The PDK used here is ASAP7 with modified .lib files: the timing, capacitance and power values were changed, while the .lef, .gds and wire RC files are unchanged. All results below are for the modified .lib, and differ from what the original PDK gives.

--- config.mk ---
export PLATFORM = asap7
export DESIGN_NAME = count_sched
export DESIGN_NICKNAME = d
export VERILOG_FILES = /design/src/rtl/count_sched_pkg.sv /design/src/rtl/count_sched_rr_arb2.sv /design/src/rtl/count_sched.sv
export SDC_FILE = /design/constraint.sdc
export NUM_CORES = 1
export LEC_CHECK = 0
export BUFFER_PORTS_ARGS = -buffer_cell BUFx2_ASAP7_75t_R
export CAP_MARGIN = 20
export CORE_UTILIZATION = 39
export CORNER = TC
export CTS_CLUSTER_DIAMETER = 8
export DETAILED_ROUTE_END_ITERATION = 10
export SLEW_MARGIN = 30
export SYNTH_ARGS = -nofsm -noshare
export SYNTH_HDL_FRONTEND = slang
export SYNTH_SLANG_ARGS = --single-unit
export TC_NLDM_LIB_FILES = /design/modified/asap7sc7p5t_AO_RVT_TT_nldm_211120.lib /design/modified/asap7sc7p5t_INVBUF_RVT_TT_nldm_220122.lib /design/modified/asap7sc7p5t_OA_RVT_TT_nldm_211120.lib /design/modified/asap7sc7p5t_SIMPLE_RVT_TT_nldm_211120.lib /design/modified/asap7sc7p5t_SEQ_RVT_TT_nldm_220123.lib
--- constraint.sdc ---
# times in ps, capacitances in fF
create_clock -name C -period 237 [get_ports C]
set_input_delay 23.7 -clock C [delete_from_list [all_inputs] [get_ports C]]
set_output_delay 23.7 -clock C [all_outputs]
set_load 1 [all_outputs]
--- src/rtl/count_sched_pkg.sv ---
// Shared types and constants for the count_sched scheduler and its arbiter.
package count_sched_pkg;

    typedef enum logic [1:0] {
        ST_IDLE = 2'b00,
        ST_RUN  = 2'b01,
        ST_DONE = 2'b10
    } state_e;

    localparam logic DIR_UP   = 1'b0;
    localparam logic DIR_DOWN = 1'b1;

endpackage

--- src/rtl/count_sched_rr_arb2.sv ---
// Two-input round-robin arbiter; combinational winner, registered last-grant pointer.
module rr_arb2 (
    input  logic       C,
    input  logic       R,
    input  logic [1:0] req,
    input  logic       upd,
    output logic [1:0] win_c
);

    // last_q = index of the most recently granted requester; reset favours requester 0
    logic last_q;
    logic last_d;

    always_comb begin
        win_c  = 2'b00;
        last_d = last_q;
        unique case (req)
            2'b01:   win_c = 2'b01;
            2'b10:   win_c = 2'b10;
            2'b11:   win_c = last_q ? 2'b01 : 2'b10;
            default: win_c = 2'b00;
        endcase
        if (upd && (win_c != 2'b00)) begin
            last_d = win_c[1];
        end
    end

    always_ff @(posedge C) begin
        if (R) begin
            last_q <= 1'b1;
        end else begin
            last_q <= last_d;
        end
    end

endmodule

--- src/rtl/count_sched.sv ---
// Round-robin scheduler sharing one up/down counter between two requesters.
// Optional pause input EN is enabled by defining COUNT_SCHED_PAUSE_EN.
module count_sched
    import count_sched_pkg::*;
#(
    parameter int unsigned WIDTH = 4
) (
    input  logic             C,
    input  logic             R,
    input  logic [1:0]       REQ,
    input  logic             M0,
    input  logic             M1,
    input  logic [WIDTH-1:0] LIM0,
    input  logic [WIDTH-1:0] LIM1,
`ifdef COUNT_SCHED_PAUSE_EN
    input  logic             EN,
`endif
    output logic [1:0]       GNT,
    output logic [WIDTH-1:0] P,
    output logic             BUSY,
    output logic [1:0]       DONE
);

    state_e           state_q, state_d;
    logic [1:0]       gnt_q, gnt_d;
    logic [WIDTH-1:0] p_q, p_d;
    logic             busy_q, busy_d;
    logic [1:0]       done_q, done_d;
    logic             dir_q, dir_d;
    logic [WIDTH-1:0] lim_q, lim_d;

    logic [1:0]       win_c;
    logic             upd_c;
    logic             step_c;
    logic             dir_c;
    logic [WIDTH-1:0] lim_c;
    logic [WIDTH-1:0] term_c;

`ifdef COUNT_SCHED_PAUSE_EN
    assign step_c = EN;
`else
    assign step_c = 1'b1;
`endif

    assign upd_c  = (state_q == ST_IDLE) && (REQ != 2'b00);
    assign dir_c  = win_c[1] ? M1 : M0;
    assign lim_c  = win_c[1] ? LIM1 : LIM0;
    assign term_c = (dir_q == DIR_UP) ? lim_q : '0;

    rr_arb2 u_arb (
        .C     (C),
        .R     (R),
        .req   (REQ),
        .upd   (upd_c),
        .win_c (win_c)
    );

    // Next-state and output logic
    always_comb begin
        state_d = state_q;
        gnt_d   = gnt_q;
        p_d     = p_q;
        busy_d  = busy_q;
        done_d  = 2'b00;
        dir_d   = dir_q;
        lim_d   = lim_q;
        case (state_q)
            ST_IDLE: begin
                if (REQ != 2'b00) begin
                    state_d = ST_RUN;
                    gnt_d   = win_c;
                    busy_d  = 1'b1;
                    dir_d   = dir_c;
                    lim_d   = lim_c;
                    p_d     = (dir_c == DIR_UP) ? '0 : lim_c;
                end
            end
            ST_RUN: begin
                if ((REQ & gnt_q) == 2'b00) begin
                    state_d = ST_IDLE;
                    gnt_d   = 2'b00;
                    busy_d  = 1'b0;
                    p_d     = '0;
                end else if (step_c) begin
                    if (p_q == term_c) begin
                        state_d = ST_DONE;
                        done_d  = gnt_q;
                    end else if (dir_q == DIR_UP) begin
                        p_d = p_q + WIDTH'(1);
                    end else begin
                        p_d = p_q - WIDTH'(1);
                    end
                end
            end
            ST_DONE: begin
                state_d = ST_IDLE;
                gnt_d   = 2'b00;
                busy_d  = 1'b0;
            end
            default: begin
                state_d = ST_IDLE;
                gnt_d   = 2'b00;
                busy_d  = 1'b0;
                p_d     = '0;
            end
        endcase
    end

    always_ff @(posedge C) begin
        if (R) begin
            state_q <= ST_IDLE;
            gnt_q   <= 2'b00;
            p_q     <= '0;
            busy_q  <= 1'b0;
            done_q  <= 2'b00;
            dir_q   <= DIR_UP;
            lim_q   <= '0;
        end else begin
            state_q <= state_d;
            gnt_q   <= gnt_d;
            p_q     <= p_d;
            busy_q  <= busy_d;
            done_q  <= done_d;
            dir_q   <= dir_d;
            lim_q   <= lim_d;
        end
    end

    assign GNT  = gnt_q;
    assign P    = p_q;
    assign BUSY = busy_q;
    assign DONE = done_q;

endmodule

--- asap7_excerpts/config.mk ---
# Some lines of asap7/config.mk
# A value set with ?= is a default, which the design's own settings replace.
export DONT_USE_CELLS          = *x1p*_ASAP7* *xp*_ASAP7*
export DONT_USE_CELLS          += SDF* ICG*
export IO_PLACER_H             ?= M4
export IO_PLACER_V             ?= M5
export PLACE_DENSITY ?= 0.60
export MIN_ROUTING_LAYER       ?= M2
export MIN_CLK_ROUTING_LAYER   ?= M4
export MAX_ROUTING_LAYER       ?= M7
--- asap7_excerpts/tech.lef ---
# Some lines of asap7/lef/asap7_tech_1x_201209.lef
LAYER M2
  TYPE ROUTING ;
  DIRECTION HORIZONTAL ;
  WIDTH 0.018 ;
  PITCH 0.045 0.036 ;
END M2
LAYER M3
  TYPE ROUTING ;
  DIRECTION VERTICAL ;
  PITCH 0.036 ;
  WIDTH 0.018 ;
END M3
LAYER M4
  TYPE ROUTING ;
  DIRECTION HORIZONTAL ;
  PITCH 0.048 ;
  WIDTH 0.024 ;
END M4
LAYER M5
  TYPE ROUTING ;
  DIRECTION VERTICAL ;
  PITCH 0.048 ;
  WIDTH 0.024 ;
END M5
LAYER M6
  TYPE ROUTING ;
  DIRECTION HORIZONTAL ;
  PITCH 0.064 ;
  WIDTH 0.032 ;
END M6
LAYER M7
  TYPE ROUTING ;
  DIRECTION VERTICAL ;
  PITCH 0.064 ;
  WIDTH 0.032 ;
  TYPE ROUTING ;
  DIRECTION VERTICAL ;
END M7
# Some lines of asap7/lef/asap7sc7p5t_28_R_1x_220121a.lef
SITE asap7sc7p5t
  CLASS CORE ;
  SIZE 0.054 BY 0.270 ;
END asap7sc7p5t
--- asap7_excerpts/setRC.tcl ---
# Some lines of asap7/setRC.tcl
# kohm/um and fF/um, for estimates until the routed wires are extracted.
set_layer_rc -layer M2 -resistance 4.62311E-02 -capacitance 1.84542E-01
set_layer_rc -layer M3 -resistance 3.63251E-02 -capacitance 1.53955E-01
set_layer_rc -layer M4 -resistance 2.03083E-02 -capacitance 1.89434E-01
set_layer_rc -layer M5 -resistance 1.93005E-02 -capacitance 1.71593E-01
set_layer_rc -layer M6 -resistance 1.18619E-02 -capacitance 1.76146E-01
set_layer_rc -layer M7 -resistance 1.25311E-02 -capacitance 1.47030E-01
set_wire_rc -signal -resistance 3.23151E-02 -capacitance 1.73323E-01
set_wire_rc -clock -resistance 5.13971E-02 -capacitance 1.44549E-01
--- asap7_excerpts/modified/cells.lib ---
/* Modified .lib (not the original ASAP7 values) */
/* An excerpt, not the whole library; the values are the modified ones that the flow read. Cells:
   for some kinds of gate, the type with the most total area after synthesis (run 1). It also covers
   part of the worst setup path after synthesis (run 1). Some of that path's arcs have their delay
   table, with only the index points near the path's slews and loads. Where several tables fit an
   arc's edges, the slowest sets its delay; tables that set no delay on this path are left out.
   Further tables are examples, with their first few index points only. Units and nominal
   conditions, the same in each file, are given once. Everything else is left out. */
/* /design/modified/asap7sc7p5t_AO_RVT_TT_nldm_211120.lib (modified) */
library (asap7sc7p5t_AO_RVT_TT_nldm_211120) {
  delay_model : table_lookup;
  capacitive_load_unit (1,ff);
  leakage_power_unit : "1pW";
  time_unit : "1ps";
  voltage_unit : "1V";
  nom_voltage : 0.7;
  lu_table_template (delay_template_7x7_x1) {
    variable_1 : input_net_transition;
    variable_2 : total_output_net_capacitance;
  }
  cell (AO21x1_ASAP7_75t_R) {
    area : 0.08748;
    leakage_power () {
      value : 190.493;
    }
    pin (Y) {
      direction : output;
      function : "(A1 * A2) + (B)";
    }
    pin (A1) {
      direction : input;
      capacitance : 0.695031;
      rise_capacitance : 0.695031;
      fall_capacitance : 0.684349;
    }
    pin (A2) {
      direction : input;
      capacitance : 0.712525;
      rise_capacitance : 0.712525;
      fall_capacitance : 0.712012;
    }
    pin (B) {
      direction : input;
      capacitance : 0.713421;
      rise_capacitance : 0.705637;
      fall_capacitance : 0.713421;
    }
  }
  cell (AO32x1_ASAP7_75t_R) {
    area : 0.11664;
    pin (Y) {
      direction : output;
      function : "(A1 * A2 * A3) + (B1 * B2)";
      timing () {
        related_pin : "A2";
        timing_sense : positive_unate;
        timing_type : combinational;
        when : "(A1 * A3 * B1 * !B2)";
        cell_fall (delay_template_7x7_x1) {
          index_1 ("5, 10");
          index_2 ("1.44, 2.88");
          values ( \
            "17.2256, 20.3589", \
            "17.9699, 21.1101" \
          );
        }
      }
    }
    pin (A1) {
      direction : input;
      capacitance : 0.627999;
      rise_capacitance : 0.623139;
      fall_capacitance : 0.627999;
    }
    pin (A2) {
      direction : input;
      capacitance : 0.52109;
      rise_capacitance : 0.52109;
      fall_capacitance : 0.516478;
    }
    pin (A3) {
      direction : input;
      capacitance : 0.581659;
      rise_capacitance : 0.581659;
      fall_capacitance : 0.576314;
    }
    pin (B1) {
      direction : input;
      capacitance : 0.553814;
      rise_capacitance : 0.553814;
      fall_capacitance : 0.553796;
    }
    pin (B2) {
      direction : input;
      capacitance : 0.501416;
      rise_capacitance : 0.501416;
      fall_capacitance : 0.494343;
    }
  }
}
/* /design/modified/asap7sc7p5t_INVBUF_RVT_TT_nldm_220122.lib (modified) */
library (asap7sc7p5t_INVBUF_RVT_TT_nldm_211120) {
  lu_table_template (delay_template_7x7_x1) {
    variable_1 : input_net_transition;
    variable_2 : total_output_net_capacitance;
  }
  cell (BUFx2_ASAP7_75t_R) {
    area : 0.0729;
    leakage_power () {
      value : 132.333;
    }
    pin (Y) {
      direction : output;
      function : "A";
    }
    pin (A) {
      direction : input;
      capacitance : 0.715934;
      rise_capacitance : 0.715934;
      fall_capacitance : 0.715868;
    }
  }
  cell (BUFx6f_ASAP7_75t_R) {
    area : 0.1458;
    pin (Y) {
      direction : output;
      function : "A";
      timing () {
        related_pin : "A";
        timing_sense : positive_unate;
        timing_type : combinational;
        cell_fall (delay_template_7x7_x1) {
          index_1 ("5, 10, 20");
          index_2 ("5.76, 11.52, 23.04");
          values ( \
            "13.5782, 16.3981, 21.4315", \
            "14.9521, 17.7777, 22.8188", \
            "17.6092, 20.435, 25.4641" \
          );
        }
      }
    }
    pin (A) {
      direction : input;
      capacitance : 1.61185;
      rise_capacitance : 1.61026;
      fall_capacitance : 1.61185;
    }
  }
  cell (INVx1_ASAP7_75t_R) {
    area : 0.04374;
    leakage_power () {
      value : 66.5064;
    }
    pin (Y) {
      direction : output;
      function : "!A";
      timing () {
        related_pin : "A";
        timing_sense : negative_unate;
        timing_type : combinational;
        cell_fall (delay_template_7x7_x1) {
          index_1 ("40, 80");
          index_2 ("2.88, 5.76, 11.52");
          values ( \
            "21.3874, 30.4926, 46.6799", \
            "28.881, 41.014, 59.1915" \
          );
        }
      }
    }
    pin (A) {
      direction : input;
      capacitance : 0.657124;
      rise_capacitance : 0.657124;
      fall_capacitance : 0.656826;
    }
  }
}
/* /design/modified/asap7sc7p5t_OA_RVT_TT_nldm_211120.lib (modified) */
library (asap7sc7p5t_OA_RVT_TT_nldm_211120) {
  lu_table_template (delay_template_7x7_x1) {
    variable_1 : input_net_transition;
    variable_2 : total_output_net_capacitance;
  }
  power_lut_template (power_template_7x7_x1) {
    variable_1 : input_transition_time;
    variable_2 : total_output_net_capacitance;
  }
  cell (OA211x2_ASAP7_75t_R) {
    area : 0.11664;
    leakage_power () {
      value : 179.044;
    }
    pin (Y) {
      direction : output;
      function : "(A1 * B * C) + (A2 * B * C)";
      internal_power () {
        related_pin : "C";
        when : "(!A1 * A2 * B)";
        rise_power (power_template_7x7_x1) {
          index_1 ("5, 10, 20");
          index_2 ("1.44, 2.88, 5.76");
          values ( \
            "0.160557, 0.165831, 0.172569", \
            "0.158875, 0.164268, 0.171469", \
            "0.157678, 0.162657, 0.169425" \
          );
        }
      }
    }
    pin (A1) {
      direction : input;
      capacitance : 0.575949;
      rise_capacitance : 0.570085;
      fall_capacitance : 0.575949;
    }
    pin (A2) {
      direction : input;
      capacitance : 0.609951;
      rise_capacitance : 0.609648;
      fall_capacitance : 0.609951;
    }
    pin (B) {
      direction : input;
      capacitance : 0.464698;
      rise_capacitance : 0.464698;
      fall_capacitance : 0.457308;
    }
    pin (C) {
      direction : input;
      capacitance : 0.477256;
      rise_capacitance : 0.477256;
      fall_capacitance : 0.46711;
    }
  }
  cell (OA21x2_ASAP7_75t_R) {
    area : 0.10206;
    pin (Y) {
      direction : output;
      function : "(A1 * B) + (A2 * B)";
      timing () {
        related_pin : "A2";
        timing_sense : positive_unate;
        timing_type : combinational;
        cell_fall (delay_template_7x7_x1) {
          index_1 ("20, 40, 80");
          index_2 ("1.44, 2.88, 5.76");
          values ( \
            "15.5449, 17.4496, 20.6069", \
            "18.8551, 20.7709, 23.9415", \
            "23.611, 25.6447, 28.9268" \
          );
        }
      }
    }
    pin (A1) {
      direction : input;
      capacitance : 0.654527;
      rise_capacitance : 0.645631;
      fall_capacitance : 0.654527;
    }
    pin (A2) {
      direction : input;
      capacitance : 0.690171;
      rise_capacitance : 0.68903;
      fall_capacitance : 0.690171;
    }
    pin (B) {
      direction : input;
      capacitance : 0.675732;
      rise_capacitance : 0.675732;
      fall_capacitance : 0.666831;
    }
  }
}
/* /design/modified/asap7sc7p5t_SIMPLE_RVT_TT_nldm_211120.lib (modified) */
library (asap7sc7p5t_SIMPLE_RVT_TT_nldm_211120) {
  lu_table_template (delay_template_7x7_x1) {
    variable_1 : input_net_transition;
    variable_2 : total_output_net_capacitance;
  }
  power_lut_template (power_template_7x7_x1) {
    variable_1 : input_transition_time;
    variable_2 : total_output_net_capacitance;
  }
  cell (AND2x2_ASAP7_75t_R) {
    area : 0.08748;
    leakage_power () {
      value : 178.245;
    }
    pin (Y) {
      direction : output;
      function : "(A * B)";
    }
    pin (A) {
      direction : input;
      capacitance : 0.628324;
      rise_capacitance : 0.628324;
      fall_capacitance : 0.611134;
    }
    pin (B) {
      direction : input;
      capacitance : 0.684219;
      rise_capacitance : 0.683832;
      fall_capacitance : 0.684219;
    }
  }
  cell (AND3x2_ASAP7_75t_R) {
    area : 0.10206;
    pin (Y) {
      direction : output;
      function : "(A * B * C)";
      timing () {
        related_pin : "B";
        timing_sense : positive_unate;
        timing_type : combinational;
        cell_rise (delay_template_7x7_x1) {
          index_1 ("10, 20, 40");
          index_2 ("1.44, 2.88, 5.76");
          values ( \
            "24.7006, 28.2969, 34.2653", \
            "26.6736, 30.2546, 36.2177", \
            "30.4172, 34.0148, 39.9808" \
          );
        }
      }
    }
    pin (A) {
      direction : input;
      capacitance : 0.767595;
      rise_capacitance : 0.765916;
      fall_capacitance : 0.767595;
    }
    pin (B) {
      direction : input;
      capacitance : 0.716047;
      rise_capacitance : 0.716047;
      fall_capacitance : 0.70118;
    }
    pin (C) {
      direction : input;
      capacitance : 0.759348;
      rise_capacitance : 0.759348;
      fall_capacitance : 0.743426;
    }
  }
  cell (FAx1_ASAP7_75t_R) {
    area : 0.20412;
    leakage_power () {
      value : 311.918;
    }
    pin (CON) {
      direction : output;
      function : "(!A * !B) + (!A * !CI) + (!B * !CI)";
      timing () {
        related_pin : "A";
        timing_sense : negative_unate;
        timing_type : combinational;
        cell_rise (delay_template_7x7_x1) {
          index_1 ("5, 10");
          index_2 ("0.72, 1.44, 2.88");
          values ( \
            "18.4578, 23.8724, 34.6422", \
            "19.9953, 25.4615, 36.2182" \
          );
        }
      }
    }
    pin (SN) {
      direction : output;
      function : "(A * B * !CI) + (A * !B * CI) + (!A * B * CI) + (!A * !B * !CI)";
    }
    pin (A) {
      direction : input;
      capacitance : 2.64909;
      rise_capacitance : 2.64377;
      fall_capacitance : 2.64909;
    }
    pin (B) {
      direction : input;
      capacitance : 2.89523;
      rise_capacitance : 2.894;
      fall_capacitance : 2.89523;
    }
    pin (CI) {
      direction : input;
      capacitance : 2.16697;
      rise_capacitance : 2.16383;
      fall_capacitance : 2.16697;
    }
  }
  cell (NAND2x1_ASAP7_75t_R) {
    area : 0.08748;
    leakage_power () {
      value : 129.554;
    }
    pin (Y) {
      direction : output;
      function : "(!A) + (!B)";
      timing () {
        related_pin : "B";
        timing_sense : negative_unate;
        timing_type : combinational;
        cell_rise (delay_template_7x7_x1) {
          index_1 ("5, 10");
          index_2 ("0.72, 1.44");
          values ( \
            "6.65101, 9.07125", \
            "8.02798, 10.4032" \
          );
        }
      }
      internal_power () {
        related_pin : "B";
        rise_power (power_template_7x7_x1) {
          index_1 ("5, 10");
          index_2 ("0.72, 1.44");
          values ( \
            "0.215223, 0.223785", \
            "0.206756, 0.213464" \
          );
        }
      }
    }
    pin (A) {
      direction : input;
      capacitance : 1.00999;
      rise_capacitance : 1.00999;
      fall_capacitance : 0.97305;
    }
    pin (B) {
      direction : input;
      capacitance : 1.01014;
      rise_capacitance : 1.00862;
      fall_capacitance : 1.01014;
    }
  }
  cell (NOR2x1_ASAP7_75t_R) {
    area : 0.08748;
    leakage_power () {
      value : 113.247;
    }
    pin (Y) {
      direction : output;
      function : "(!A * !B)";
      timing () {
        related_pin : "A";
        timing_sense : negative_unate;
        timing_type : combinational;
        cell_rise (delay_template_7x7_x1) {
          index_1 ("5, 10, 20");
          index_2 ("0.72, 1.44");
          values ( \
            "6.83716, 8.90402", \
            "7.94484, 10.028", \
            "9.70351, 12.0216" \
          );
        }
      }
    }
    pin (A) {
      direction : input;
      capacitance : 1.07146;
      rise_capacitance : 1.03121;
      fall_capacitance : 1.07146;
    }
    pin (B) {
      direction : input;
      capacitance : 1.08838;
      rise_capacitance : 1.08838;
      fall_capacitance : 1.08574;
    }
  }
  cell (OR3x1_ASAP7_75t_R) {
    area : 0.08748;
    leakage_power () {
      value : 127.435;
    }
    pin (Y) {
      direction : output;
      function : "(A) + (B) + (C)";
      timing () {
        related_pin : "A";
        timing_sense : positive_unate;
        timing_type : combinational;
        cell_rise (delay_template_7x7_x1) {
          index_1 ("5, 10");
          index_2 ("0.72, 1.44");
          values ( \
            "8.64806, 10.6372", \
            "9.73726, 11.7227" \
          );
        }
      }
    }
    pin (A) {
      direction : input;
      capacitance : 0.739386;
      rise_capacitance : 0.739386;
      fall_capacitance : 0.736765;
    }
    pin (B) {
      direction : input;
      capacitance : 0.691328;
      rise_capacitance : 0.677179;
      fall_capacitance : 0.691328;
    }
    pin (C) {
      direction : input;
      capacitance : 0.691685;
      rise_capacitance : 0.676216;
      fall_capacitance : 0.691685;
    }
  }
  cell (XNOR2x2_ASAP7_75t_R) {
    area : 0.16038;
    leakage_power () {
      value : 196.326;
    }
    pin (Y) {
      direction : output;
      function : "(A * B) + (!A * !B)";
      timing () {
        related_pin : "A";
        timing_sense : positive_unate;
        timing_type : combinational;
        when : "B";
        cell_rise (delay_template_7x7_x1) {
          index_1 ("5, 10, 20");
          index_2 ("1.44, 2.88");
          values ( \
            "13.6299, 15.9301", \
            "14.3485, 16.6485", \
            "15.7478, 18.0401" \
          );
        }
      }
    }
    pin (A) {
      direction : input;
      capacitance : 0.943475;
      rise_capacitance : 0.939341;
      fall_capacitance : 0.943475;
    }
    pin (B) {
      direction : input;
      capacitance : 0.912138;
      rise_capacitance : 0.912138;
      fall_capacitance : 0.810697;
    }
  }
}
/* /design/modified/asap7sc7p5t_SEQ_RVT_TT_nldm_220123.lib (modified) */
library (asap7sc7p5t_SEQ_RVT_TT_nldm_220123) {
  lu_table_template (delay_template_7x7) {
    variable_1 : input_net_transition;
    variable_2 : total_output_net_capacitance;
  }
  power_lut_template (passive_power_template_7x1) {
    variable_1 : input_transition_time;
  }
  cell (DFFHQNx1_ASAP7_75t_R) {
    area : 0.2916;
    leakage_power () {
      value : 326.227;
    }
    pin (QN) {
      direction : output;
      function : "IQN";
      timing () {
        related_pin : "CLK";
        timing_sense : non_unate;
        timing_type : rising_edge;
        cell_rise (delay_template_7x7) {
          index_1 ("5, 10, 20");
          index_2 ("5.76, 11.52");
          values ( \
            "59.132, 78.2761", \
            "60.5342, 79.6784", \
            "63.1747, 82.3187" \
          );
        }
      }
    }
    pin (CLK) {
      direction : input;
      capacitance : 0.526957;
      rise_capacitance : 0.526658;
      fall_capacitance : 0.526957;
      internal_power () {
        when : "(!D * !QN)";
        fall_power (passive_power_template_7x1) {
          index_1 ("5, 10");
          values ( \
            "0.671389, 0.667374" \
          );
        }
      }
    }
    pin (D) {
      direction : input;
      capacitance : 0.620292;
      rise_capacitance : 0.620292;
      fall_capacitance : 0.616834;
    }
    ff (IQN,IQNN) {
      clocked_on : "CLK";
      next_state : "!D";
    }
  }
}
(results with the modified .lib)
The excerpt's cells in the synthesized netlist (run 1)
- instances and area (library cell ; number ; area of all instances (µm²)):
    DFFHQNx1 ; 17 ; 4.957
    NAND2x1 ; 14 ; 1.225
    OA211x2 ; 7 ; 0.816
    OA21x2 ; 7 ; 0.714
    AND2x2 ; 7 ; 0.612
    AO21x1 ; 7 ; 0.612
    INVx1 ; 14 ; 0.612
    XNOR2x2 ; 3 ; 0.481
    AND3x2 ; 3 ; 0.306
    OR3x1 ; 3 ; 0.262
    AO32x1 ; 2 ; 0.233
    FAx1 ; 1 ; 0.204
    BUFx2 ; 2 ; 0.146
    BUFx6f ; 1 ; 0.146
    NOR2x1 ; 1 ; 0.087
    types not in the excerpt (18) ; 29 ; 3.455
    all cells ; 118 ; 14.872

Slew, load and delay along the worst setup path after synthesis (run 1)
Ideal clock, no wire load.
- path type: reg2reg
- launch clock arrival: 0.0 ps
- arcs (library cell ; timing arc ; edges ; slew at the input (ps) ; fanout ; output load (fF) ; cell delay (ps) ; arrival at the output (ps)):
    DFFHQNx1 ; CLK -> QN ; rise -> rise ; 0.0 ; 8 ; 7.26 ; 62.7 ; 62.7
    INVx1 ; A -> Y ; rise -> fall ; 59.3 ; 5 ; 3.27 ; 26.5 ; 89.2
    OA21x2 ; A2 -> Y ; fall -> fall ; 30.2 ; 1 ; 0.64 ; 16.2 ; 105.4
    OA222x2 ; C1 -> Y ; fall -> fall ; 5.0 ; 3 ; 2.19 ; 18.5 ; 123.9
    AO32x1 ; A2 -> Y ; fall -> fall ; 8.9 ; 1 ; 1.61 ; 18.2 ; 142.0
    BUFx6f ; A -> Y ; fall -> fall ; 9.8 ; 8 ; 6.70 ; 15.4 ; 157.4
    NAND2x1 ; B -> Y ; fall -> rise ; 9.2 ; 1 ; 0.72 ; 7.8 ; 165.2
    AND3x2 ; B -> Y ; rise -> rise ; 18.5 ; 1 ; 0.62 ; 24.3 ; 189.5
- arrival time: 189.5 ps
- required time: 221.6 ps
- path slack: 32.1 ps

(results with the modified .lib)
==> results.cfg, run 1 <==
[finish]
area_delta_synth_final_pct = 22.2
final_std_cells_w_o_fill = 189
num-nets-final = 161
drive_gt1_share_pct = 47.6
antenna-diode-count = 0
layout.filler_cells = 198
post-route-cell-area_um2 = 18.2

[critical_path]
path_buf_inv = 1
worstPathMaxFanout = 8
r2r_setup_slack_ps = 33
cp-end-kind = register
critPathSlowestCell = DFFHQNx1
dominant_delay_contributor_by_cell_family_on_the_critical_path = flip-flops
criticalPathCategory = register to register
crit_required_ps = 263
critical_path.startpoint_type = register
worstReg2RegStart = P[1]
worst-r2r-cell-count = 6
cp_cell_sequence = INVx3 -> AND3x1 -> OA222x2 -> AO32x1 -> AO221x1 -> AND3x2
reg2reg_to = P[3]
worst_path_largest_cell_delay_ps = 68
timing.critical_path.arrival_ps = 231

[pwr]
power.static_leakage_nw = 18.6
power_density_nw_per_um2 = 15000
peak_ir_drop_on_the_vdd_network_v = 0.00359
power.total_uw = 273

[global_routing]
gr_util_m2_pct = 12.4
grt_max_degree = 15
global_route.usage.m3_pct = 9.98
globalRoute.totalOverflow = 0
grt_use_total_pct = 5.32
grt_pass1_wl_um = 456
use_m4_pct = 2.23
first_global_vias = 1075
grt-busiest-layer = M2

[timing]
rsz_0062_raised_after_global_routing = false
tightest_slew_ps = 85.7
period_minus_ws_final_ps = 204
finalHoldViolations = 0
setup-tns-final_ps = 0
worst_hold_slack_ps = 4.89
max_slew_margin_pct = 73.2
timing.final.max_slew_violations = 0
finalCritPeriodShare_pct = 86.3
finalSetupViolCount = 0
achievable-frequency_ghz = 4.89
finalClockSkew_ps = 3.33

[synthesis]
synth_comb_area_leader = compound AO/OA/AOI/OAI gates
synth_nets = 133
yosys.cell_types.count = 33
post_synth.cell_area_avg_um2 = 0.126
syn_area_um2 = 14.9
fraction_of_the_yosys_area_taken_by_sequential_cells_pct = 33.3
synthesis.instances = 118
synth_seq_cells = 17
yosys.area_share.simple_pct = 26.4
postSynth.asyncResetShare_pct = 0
synth-warning-count = 1
dominantRegCellSynth = DFFHQNx1
synth_compound_gate_area_share_pct = 27.3
synthXorXnorAreaFrac_pct = 3.24
post_synth_fa_ha_maj_area_fraction_pct = 1.37

[routing]
drt_drc_violations_left = 0
drt-wirelength-per-cell_um = 1.44
detailroute.via_count = 1093
detail-route-antenna-nets = 0
drt_first_pass_iters = 2
final_wirelength_um = 273
dr.first_iter.drc_count = 40
post_drt_via_cell_ratio = 5.78

[place]
io_buffer_count = 22
dpl.cell_count = 184
hpwl_dp_um = 223
detailed_place.area_um2 = 17.7
gp_congestion = 0.480

[clock_tree]
cts-root-to-sink-buffers = 2
cts_resized = 0
path_clk_slew_ps = 27
tritoncts.num_buffers = 3
insertion_delay_ps = 35
ctsRootBufferMaster = BUFx2
cts_tree = built
cts-htree-levels = 1
clkSinkCount = 17

[worst_hold_path]
holdPathStages = 3
hold_path_class = input pin to register
min_from = R
worstHoldEndpoint = state_q[0]

[floorplanning]
design.core.area_um2 = 36.2
design.portCount = 23
floorplan.initialDensity_pct = 41.0
design.die.area_um2 = 66.8
fp-row-count = 22
die_span_x_um = 8.18
die_h_um = 8.18

[run]
drv.max_cap_violation_count = 0

[run_status]
run_status = completed
-- logic make-up after synthesis --
kind of cell    after synthesis
simple gates                 40
compound gates               35
buf+inv                      22
flops                        17
xor+xnor                      3
fa+ha+maj                     1
-- layer usage --
| metal | share of wire (%) | wire length [µm] | vias to the layer above |
|---|---|---|---|
| M2 | 44 | 119 | 577 |
| M5 | 2.2 | 6 | 0 |
| M4 | 8.4 | 23 | 8 |
| M3 | 45 | 124 | 46 |
| M1 | - | - | 462 |
| M6 | 0 | 0 | 0 |
| M7 | 0 | 0 | - |
-- through the flow --
step | worst slack, ps | utilization [%]
6_report | 32.5 | 50.1
2_1_floorplan | 32.1 | -
5_1_grt | 28.6 | 50.1
3_3_place_gp | 34.7 | 48.9
3_5_place_dp | 31.1 | 48.9
4_1_cts | 31.7 | 50.1
-- how the worst max path moves through the flow --
stage / startpoint / end / slack, ps / cells past startpoint
floorplan: dir_q / P[0] / 32 / 7
global placement: P[1] / P[1] / 35 / 6
detailed placement: P[1] / P[3] / 31 / 6
CTS: P[1] / P[3] / 32 / 6
global route: P[1] / P[3] / 29 / 6
finish: P[1] / P[3] / 33 / 6
-- final cells by class --
type                            instances  area, µm²  area share (%)
Timing Repair Buffer                   26       1.94            10.7
Inverter                               19      0.962            5.30
Tap cell                               44       1.28            7.06
Sequential cell                        17       4.96            27.3
Clock buffer                            4      0.365            2.01
Multi-Input combinational cell         79       8.66            47.7
-- cells in the final DEF, fill, tap and decap left out, types with 2 or more instances in the layout --
master    instances
INVx1            14
BUFx2            26
AOI22x1           2
AO32x1            2
INVx3             4
OA211x2           7
AND3x2            3
AO221x1           3
AND2x2            7
NAND2x1          14
AO21x1            7
XNOR2x2           3
AND2x4            2
OAI21x1           2
OR4x1             2
BUFx3             3
OR3x1             3
DFFHQNx1         17
OA21x2            7
AND3x1            3
-- flip-flops by register name, summed over array words and instances, names as in the netlist --
register and count:
GNT 2, dir_q 1, lim_q 4, u_arb.last_q 1, P 4, DONE 2, state_q 2, BUSY 1
-- report_power, final --
part	switching, mW	internal, mW	leakage (nW)
Clock	0.0314	0.0276	0.397
Sequential	0.0109	0.113	5.42
Combinational	0.0449	0.0444	12.8
-- worst reg2reg max path: stages, from the launching register on --
cell	delay, ps
DFFHQNx1	68
INVx3	15
AND3x1	22
OA222x2	22
AO32x1	29
AO221x1	17
AND3x2	23
-- repair_timing --
action / in CTS / in global routing
hold buffers: 1 / 0
endpoints found under the hold margin: 2 / 0
setup buffers: 0 / 0
-- synthesized netlist by cell type (2+ instances only) --
| cell | count | area [µm²] |
|---|---|---|
| OAI21x1 | 2 | 0.233 |
| AND2x4 | 2 | 0.292 |
| INVx1 | 14 | 0.612 |
| AOI22x1 | 2 | 0.292 |
| INVx3 | 4 | 0.292 |
| AND3x1 | 3 | 0.262 |
| AND2x2 | 7 | 0.612 |
| XNOR2x2 | 3 | 0.481 |
| DFFHQNx1 | 17 | 4.96 |
| OR3x1 | 3 | 0.262 |
| AO21x1 | 7 | 0.612 |
| NAND2x1 | 14 | 1.22 |
| AO32x1 | 2 | 0.233 |
| OA21x2 | 7 | 0.714 |
| OA211x2 | 7 | 0.816 |
| AND3x2 | 3 | 0.306 |
| AO221x1 | 3 | 0.437 |
| OR4x1 | 2 | 0.204 |
| BUFx2 | 2 | 0.146 |
(Power assumes the default switching activity.)
==> run 2: changes to the inputs <==
--- a/config.mk
+++ b/config.mk
@@ -11,6 +11,7 @@
 export CORNER = TC
 export CTS_CLUSTER_DIAMETER = 8
 export DETAILED_ROUTE_END_ITERATION = 10
+export RECOVER_POWER = 50
 export SLEW_MARGIN = 30
 export SYNTH_ARGS = -nofsm -noshare
 export SYNTH_HDL_FRONTEND = slang
(results with the modified .lib)
==> results.cfg, run 2 (synthesis gave the netlist of run 1 again) <==
[floorplanning]
floorplan.initialDensity_pct = 41.0
design.portCount = 23
die_span_x_um = 8.18
fp-row-count = 22
die_h_um = 8.18
design.core.area_um2 = 36.2
design.die.area_um2 = 66.8

[clock_tree]
path_clk_slew_ps = 27
cts_tree = built
post-cts-setup-buffers = 0
ctsRootBufferMaster = BUFx2
cts_hold_buffers = 1
cts_resized = 0
clkSinkCount = 17
insertion_delay_ps = 35
cts-htree-levels = 1
tritoncts.num_buffers = 3
cts-root-to-sink-buffers = 2

[finish]
most-common-layout-cells = BUFx2, DFFHQNx1, INVx1, NAND2x1
area_delta_synth_final_pct = 21.8
post-route-cell-area_um2 = 18.1
final_common_cell = BUFx2
antenna-diode-count = 0
drive_gt1_share_pct = 45.5
post-route-util_pct = 50.0
final_std_cells_w_o_fill = 189
num-nets-final = 161

[critical_path]
crit_start = P[1]
cp-end-kind = register
timing.critical_path.arrival_ps = 231
criticalPathCategory = register to register
critical_path.startpoint_type = register
worstPathMaxFanout = 8
crit_required_ps = 263
worstReg2RegStart = P[1]

[pwr]
netSwitchingPower_uw = 86.8
power_frac_clock_pct = 21.7
power_density_nw_per_um2 = 15000
power.switching_fraction_pct = 31.9
power.static_leakage_nw = 18.4
seq_power_share_pct = 45.6
pwr-share-comb_pct = 32.7
cell_internal_pwr_uw = 185
peak_ir_drop_on_the_vdd_network_v = 0.00359

[global_routing]
grt_use_total_pct = 5.32
globalRoute.totalOverflow = 0
grt_max_degree = 15
grt_pass1_wl_um = 456
first_global_vias = 1075

[routing]
drt_drc_violations_left = 0
route.layer.m2.wl_um = 119
detail-route-antenna-nets = 0
detailroute.wirelength.m4_um = 23
dr.first_iter.drc_count = 40
post_drt_via_cell_ratio = 5.78
drt-wirelength-per-cell_um = 1.44
drt_first_pass_iters = 2
detailroute.via_count = 1093
wl_m3_um = 124
final_wirelength_um = 273

[place]
detailed_place.area_um2 = 17.7
gp_congestion = 0.480
dpl.cell_count = 184
hpwl_dp_um = 223
io_buffer_count = 22

[timing]
finalHoldViolations = 0
finalClockSkew_ps = 3.33
worst_hold_slack_ps = 4.89
finalSetupViolCount = 0
period_minus_ws_final_ps = 204
max_slew_margin_pct = 73.2
timing.final.max_slew_violations = 0
finalCritPeriodShare_pct = 86.3
tightest_slew_ps = 85.7
setup-tns-final_ps = 0
rsz_0062_raised_after_global_routing = false
achievable-frequency_ghz = 4.89

[worst_hold_path]
min_from = R
hold_path_class = input pin to register

[run]
drv.max_cap_violation_count = 0

[run_status]
run_status = completed
## run 2: cell types whose count changed in the layout (fill, tap and decap cells not counted)
| cell | delta |
|---|---|
| INVx2 | -1 |
| AO22x2 | -1 |
| INVx1 | +2 |
| INVx3 | -1 |
| AO22x1 | +1 |
## run 2: final timing paths
kind                                   end  slack (ps)  cells past startpoint
worst max-delay path                  P[3]          33                      6
worst min-delay path            state_q[0]           5                      3
worst max register to register        P[3]          33                      6
worst min register to register        BUSY          49                      2
## run 2: critical path: stages (launching register included)
cell and delay, ps:
DFFHQNx1 68, INVx3 15, AND3x1 22, OA222x2 22, AO32x1 29, AO221x1 17
AND3x2 23
## run 2: metrics by stage
| stage | worst slack (ps) | power [mW] |
|---|---|---|
| 2_1_floorplan | 32.1 | 0.201 |
| 4_1_cts | 31.7 | 0.274 |
| 5_1_grt | 28.6 | 0.280 |
| 3_5_place_dp | 31.1 | 0.218 |
| 3_3_place_gp | 34.7 | 0.217 |
| 6_report | 32.5 | 0.272 |
## run 2: power by group through the flow
stage               combinational, mW  sequential, mW  clock [mW]
global route                   0.0929           0.125      0.0620
CTS                            0.0897           0.125      0.0597
detailed placement             0.0889           0.129           0
finish                         0.0889           0.124      0.0590
global placement               0.0886           0.129           0
floorplan                      0.0709           0.130           0
## run 2: layout make-up
class                           count  area (µm²)
Tap cell                           44        1.28
Fill cell                         200        18.1
Inverter                           19       0.919
Clock buffer                        4       0.365
Sequential cell                    17        4.96
Timing Repair Buffer               26        1.94
Multi-Input combinational cell     79        8.65
## run 2: routing by layer
metal / vias up / track usage (%) / part of all wire, %
M7: - / 0 / 0
M5: 0 / 1.43 / 2.2
M6: 0 / 0 / 0
M4: 8 / 2.23 / 8.4
M1: 462 / - / -
M3: 46 / 9.98 / 45
M2: 577 / 12.4 / 44
==> run 3: changes to the inputs <==
--- a/config.mk
+++ b/config.mk
@@ -11,6 +11,7 @@
 export CORNER = TC
 export CTS_CLUSTER_DIAMETER = 8
 export DETAILED_ROUTE_END_ITERATION = 10
+export PLACE_DENSITY = 0.68
 export RECOVER_POWER = 50
 export SLEW_MARGIN = 30
 export SYNTH_ARGS = -nofsm -noshare
(results with the modified .lib)
==> results.cfg, run 3 (synthesis gave the netlist of run 1 again) <==
[place]
gp_congestion = 0.460
io_buffer_count = 22
dpl.cell_count = 184
dp_worst_setup_slack_ps = 30.7
detailed_place.area_um2 = 17.7
hpwl_dp_um = 227

[timing]
finalClockSkew_ps = 3.01
rsz_0062_raised_after_global_routing = false
tightest_slew_ps = 86.1
achievable-frequency_ghz = 4.88
max_slew_margin_pct = 73.1
timing.final.max_slew_violations = 0
postLayoutSetupSlackWorst_ps = 32.3
finalCritPeriodShare_pct = 86.4
finalSetupViolCount = 0
finalHoldViolations = 0
setup-tns-final_ps = 0
period_minus_ws_final_ps = 205
worst_hold_slack_ps = 7.30

[finish]
final_std_cells_w_o_fill = 189
antenna-diode-count = 0
drive_gt1_share_pct = 45.5
num-nets-final = 161
final_common_cell = BUFx2
area_delta_synth_final_pct = 21.1
most-common-layout-cells = BUFx2, DFFHQNx1, INVx1, NAND2x1
post-route-cell-area_um2 = 18.0

[critical_path]
cp-end-kind = register
worstReg2RegStart = dir_q
timing.critical_path.arrival_ps = 233
worstPathMaxFanout = 8
reg2reg_to = P[1]
r2r_setup_slack_ps = 32
critical_path.startpoint_type = register
criticalPathCategory = register to register
crit_required_ps = 265
worst-r2r-cell-count = 6

[global_routing]
grt_pass1_wl_um = 481
grt_max_degree = 15
globalRoute.totalOverflow = 0
grt_use_total_pct = 5.55
first_global_vias = 1141

[routing]
post_drt_via_cell_ratio = 6.04
drt_drc_violations_left = 0
dr.first_iter.drc_count = 30
route.layer.m2.wl_um = 113
drt_first_pass_iters = 3
detailroute.via_count = 1141
wl_m3_um = 133
detailroute.wirelength.m4_um = 17
detail-route-antenna-nets = 0
drt-wirelength-per-cell_um = 1.48
final_wirelength_um = 279

[clock_tree]
ctsRootBufferMaster = BUFx2
cts-root-to-sink-buffers = 2
path_clk_slew_ps = 24
cts_tree = built
insertion_delay_ps = 35
tritoncts.num_buffers = 3
clkSinkCount = 17
cts-htree-levels = 1

[floorplanning]
design.core.area_um2 = 36.2
fp-row-count = 22
die_span_x_um = 8.18
floorplan.initialDensity_pct = 41.0
design.die.area_um2 = 66.8
die_h_um = 8.18
design.portCount = 23

[pwr]
peak_ir_drop_on_the_vdd_network_v = 0.00362
power_density_nw_per_um2 = 14300
power.static_leakage_nw = 18.3

[run]
drv.max_cap_violation_count = 0

[worst_hold_path]
hold_path_class = input pin to register
holdPathStages = 3
worstHoldEndpoint = state_q[0]
min_from = R

[run_status]
run_status = completed
run 3: cell types whose count changed in the layout (fill, tap and decap cells not counted):
cell / previous run / this run
INVx1: 16 / 17
AO22x2: 0 / 1
AO22x1: 2 / 1
BUFx2: 26 / 27
BUFx6f: 1 / 0
BUFx3: 3 / 2
run 3: layout make-up:
class | instances | area (µm²)
Fill cell | 192 | 18.2
Multi-Input combinational cell | 79 | 8.66
Sequential cell | 17 | 4.96
Timing Repair Buffer | 26 | 1.92
Tap cell | 44 | 1.28
Inverter | 19 | 0.919
Clock buffer | 3 | 0.219
Clock inverter | 1 | 0.0437
run 3: routing by layer:
metal  part of all wire, %  global-route usage, %  up-vias
M7                       0                      0        -
M6                       0                      0        0
M5                     5.0                   2.99        0
M4                     6.1                   1.30       18
M3                      48                   11.1       59
M2                      41                   11.8      602
M1                       -                      -      462
run 3: power by group:
part / switching, mW / total, mW / internal, mW
Combinational: 0.0444 / 0.0884 / 0.0440
Clock: 0.0293 / 0.0451 / 0.0158
Sequential: 0.0112 / 0.125 / 0.114
Total: 0.0849 / 0.258 / 0.173
run 3: through the flow:
stage               util [%]  power (mW)
floorplan                  -       0.201
global placement        48.9       0.217
detailed placement      48.9       0.218
CTS                     49.8       0.260
global route            49.7       0.266
finish                  49.7       0.258
run 3: repair_timing:
item,CTS,global route
setup buffers,0,0
hold buffers,1,0
resized for setup,0,0
endpoints found under the hold margin,2,0
run 3: worst max path at each step:
stage	startpoint	endpoint	cells after the start	slack [ps]
after floorplan	dir_q	P[0]	7	32
final	dir_q	P[1]	6	32
after CTS	P[1]	P[0]	6	34
after global routing	P[1]	P[0]	6	26
after detailed placement	P[1]	P[3]	6	31
after global placement	P[1]	P[0]	6	35
run 3: critical path, stage by stage, from the launching register on:
cell and delay (ps):
DFFHQNx1 57, BUFx2 27, OR3x1 20, OA211x2 23, AO32x1 31, NAND2x1 13, AND3x2 25
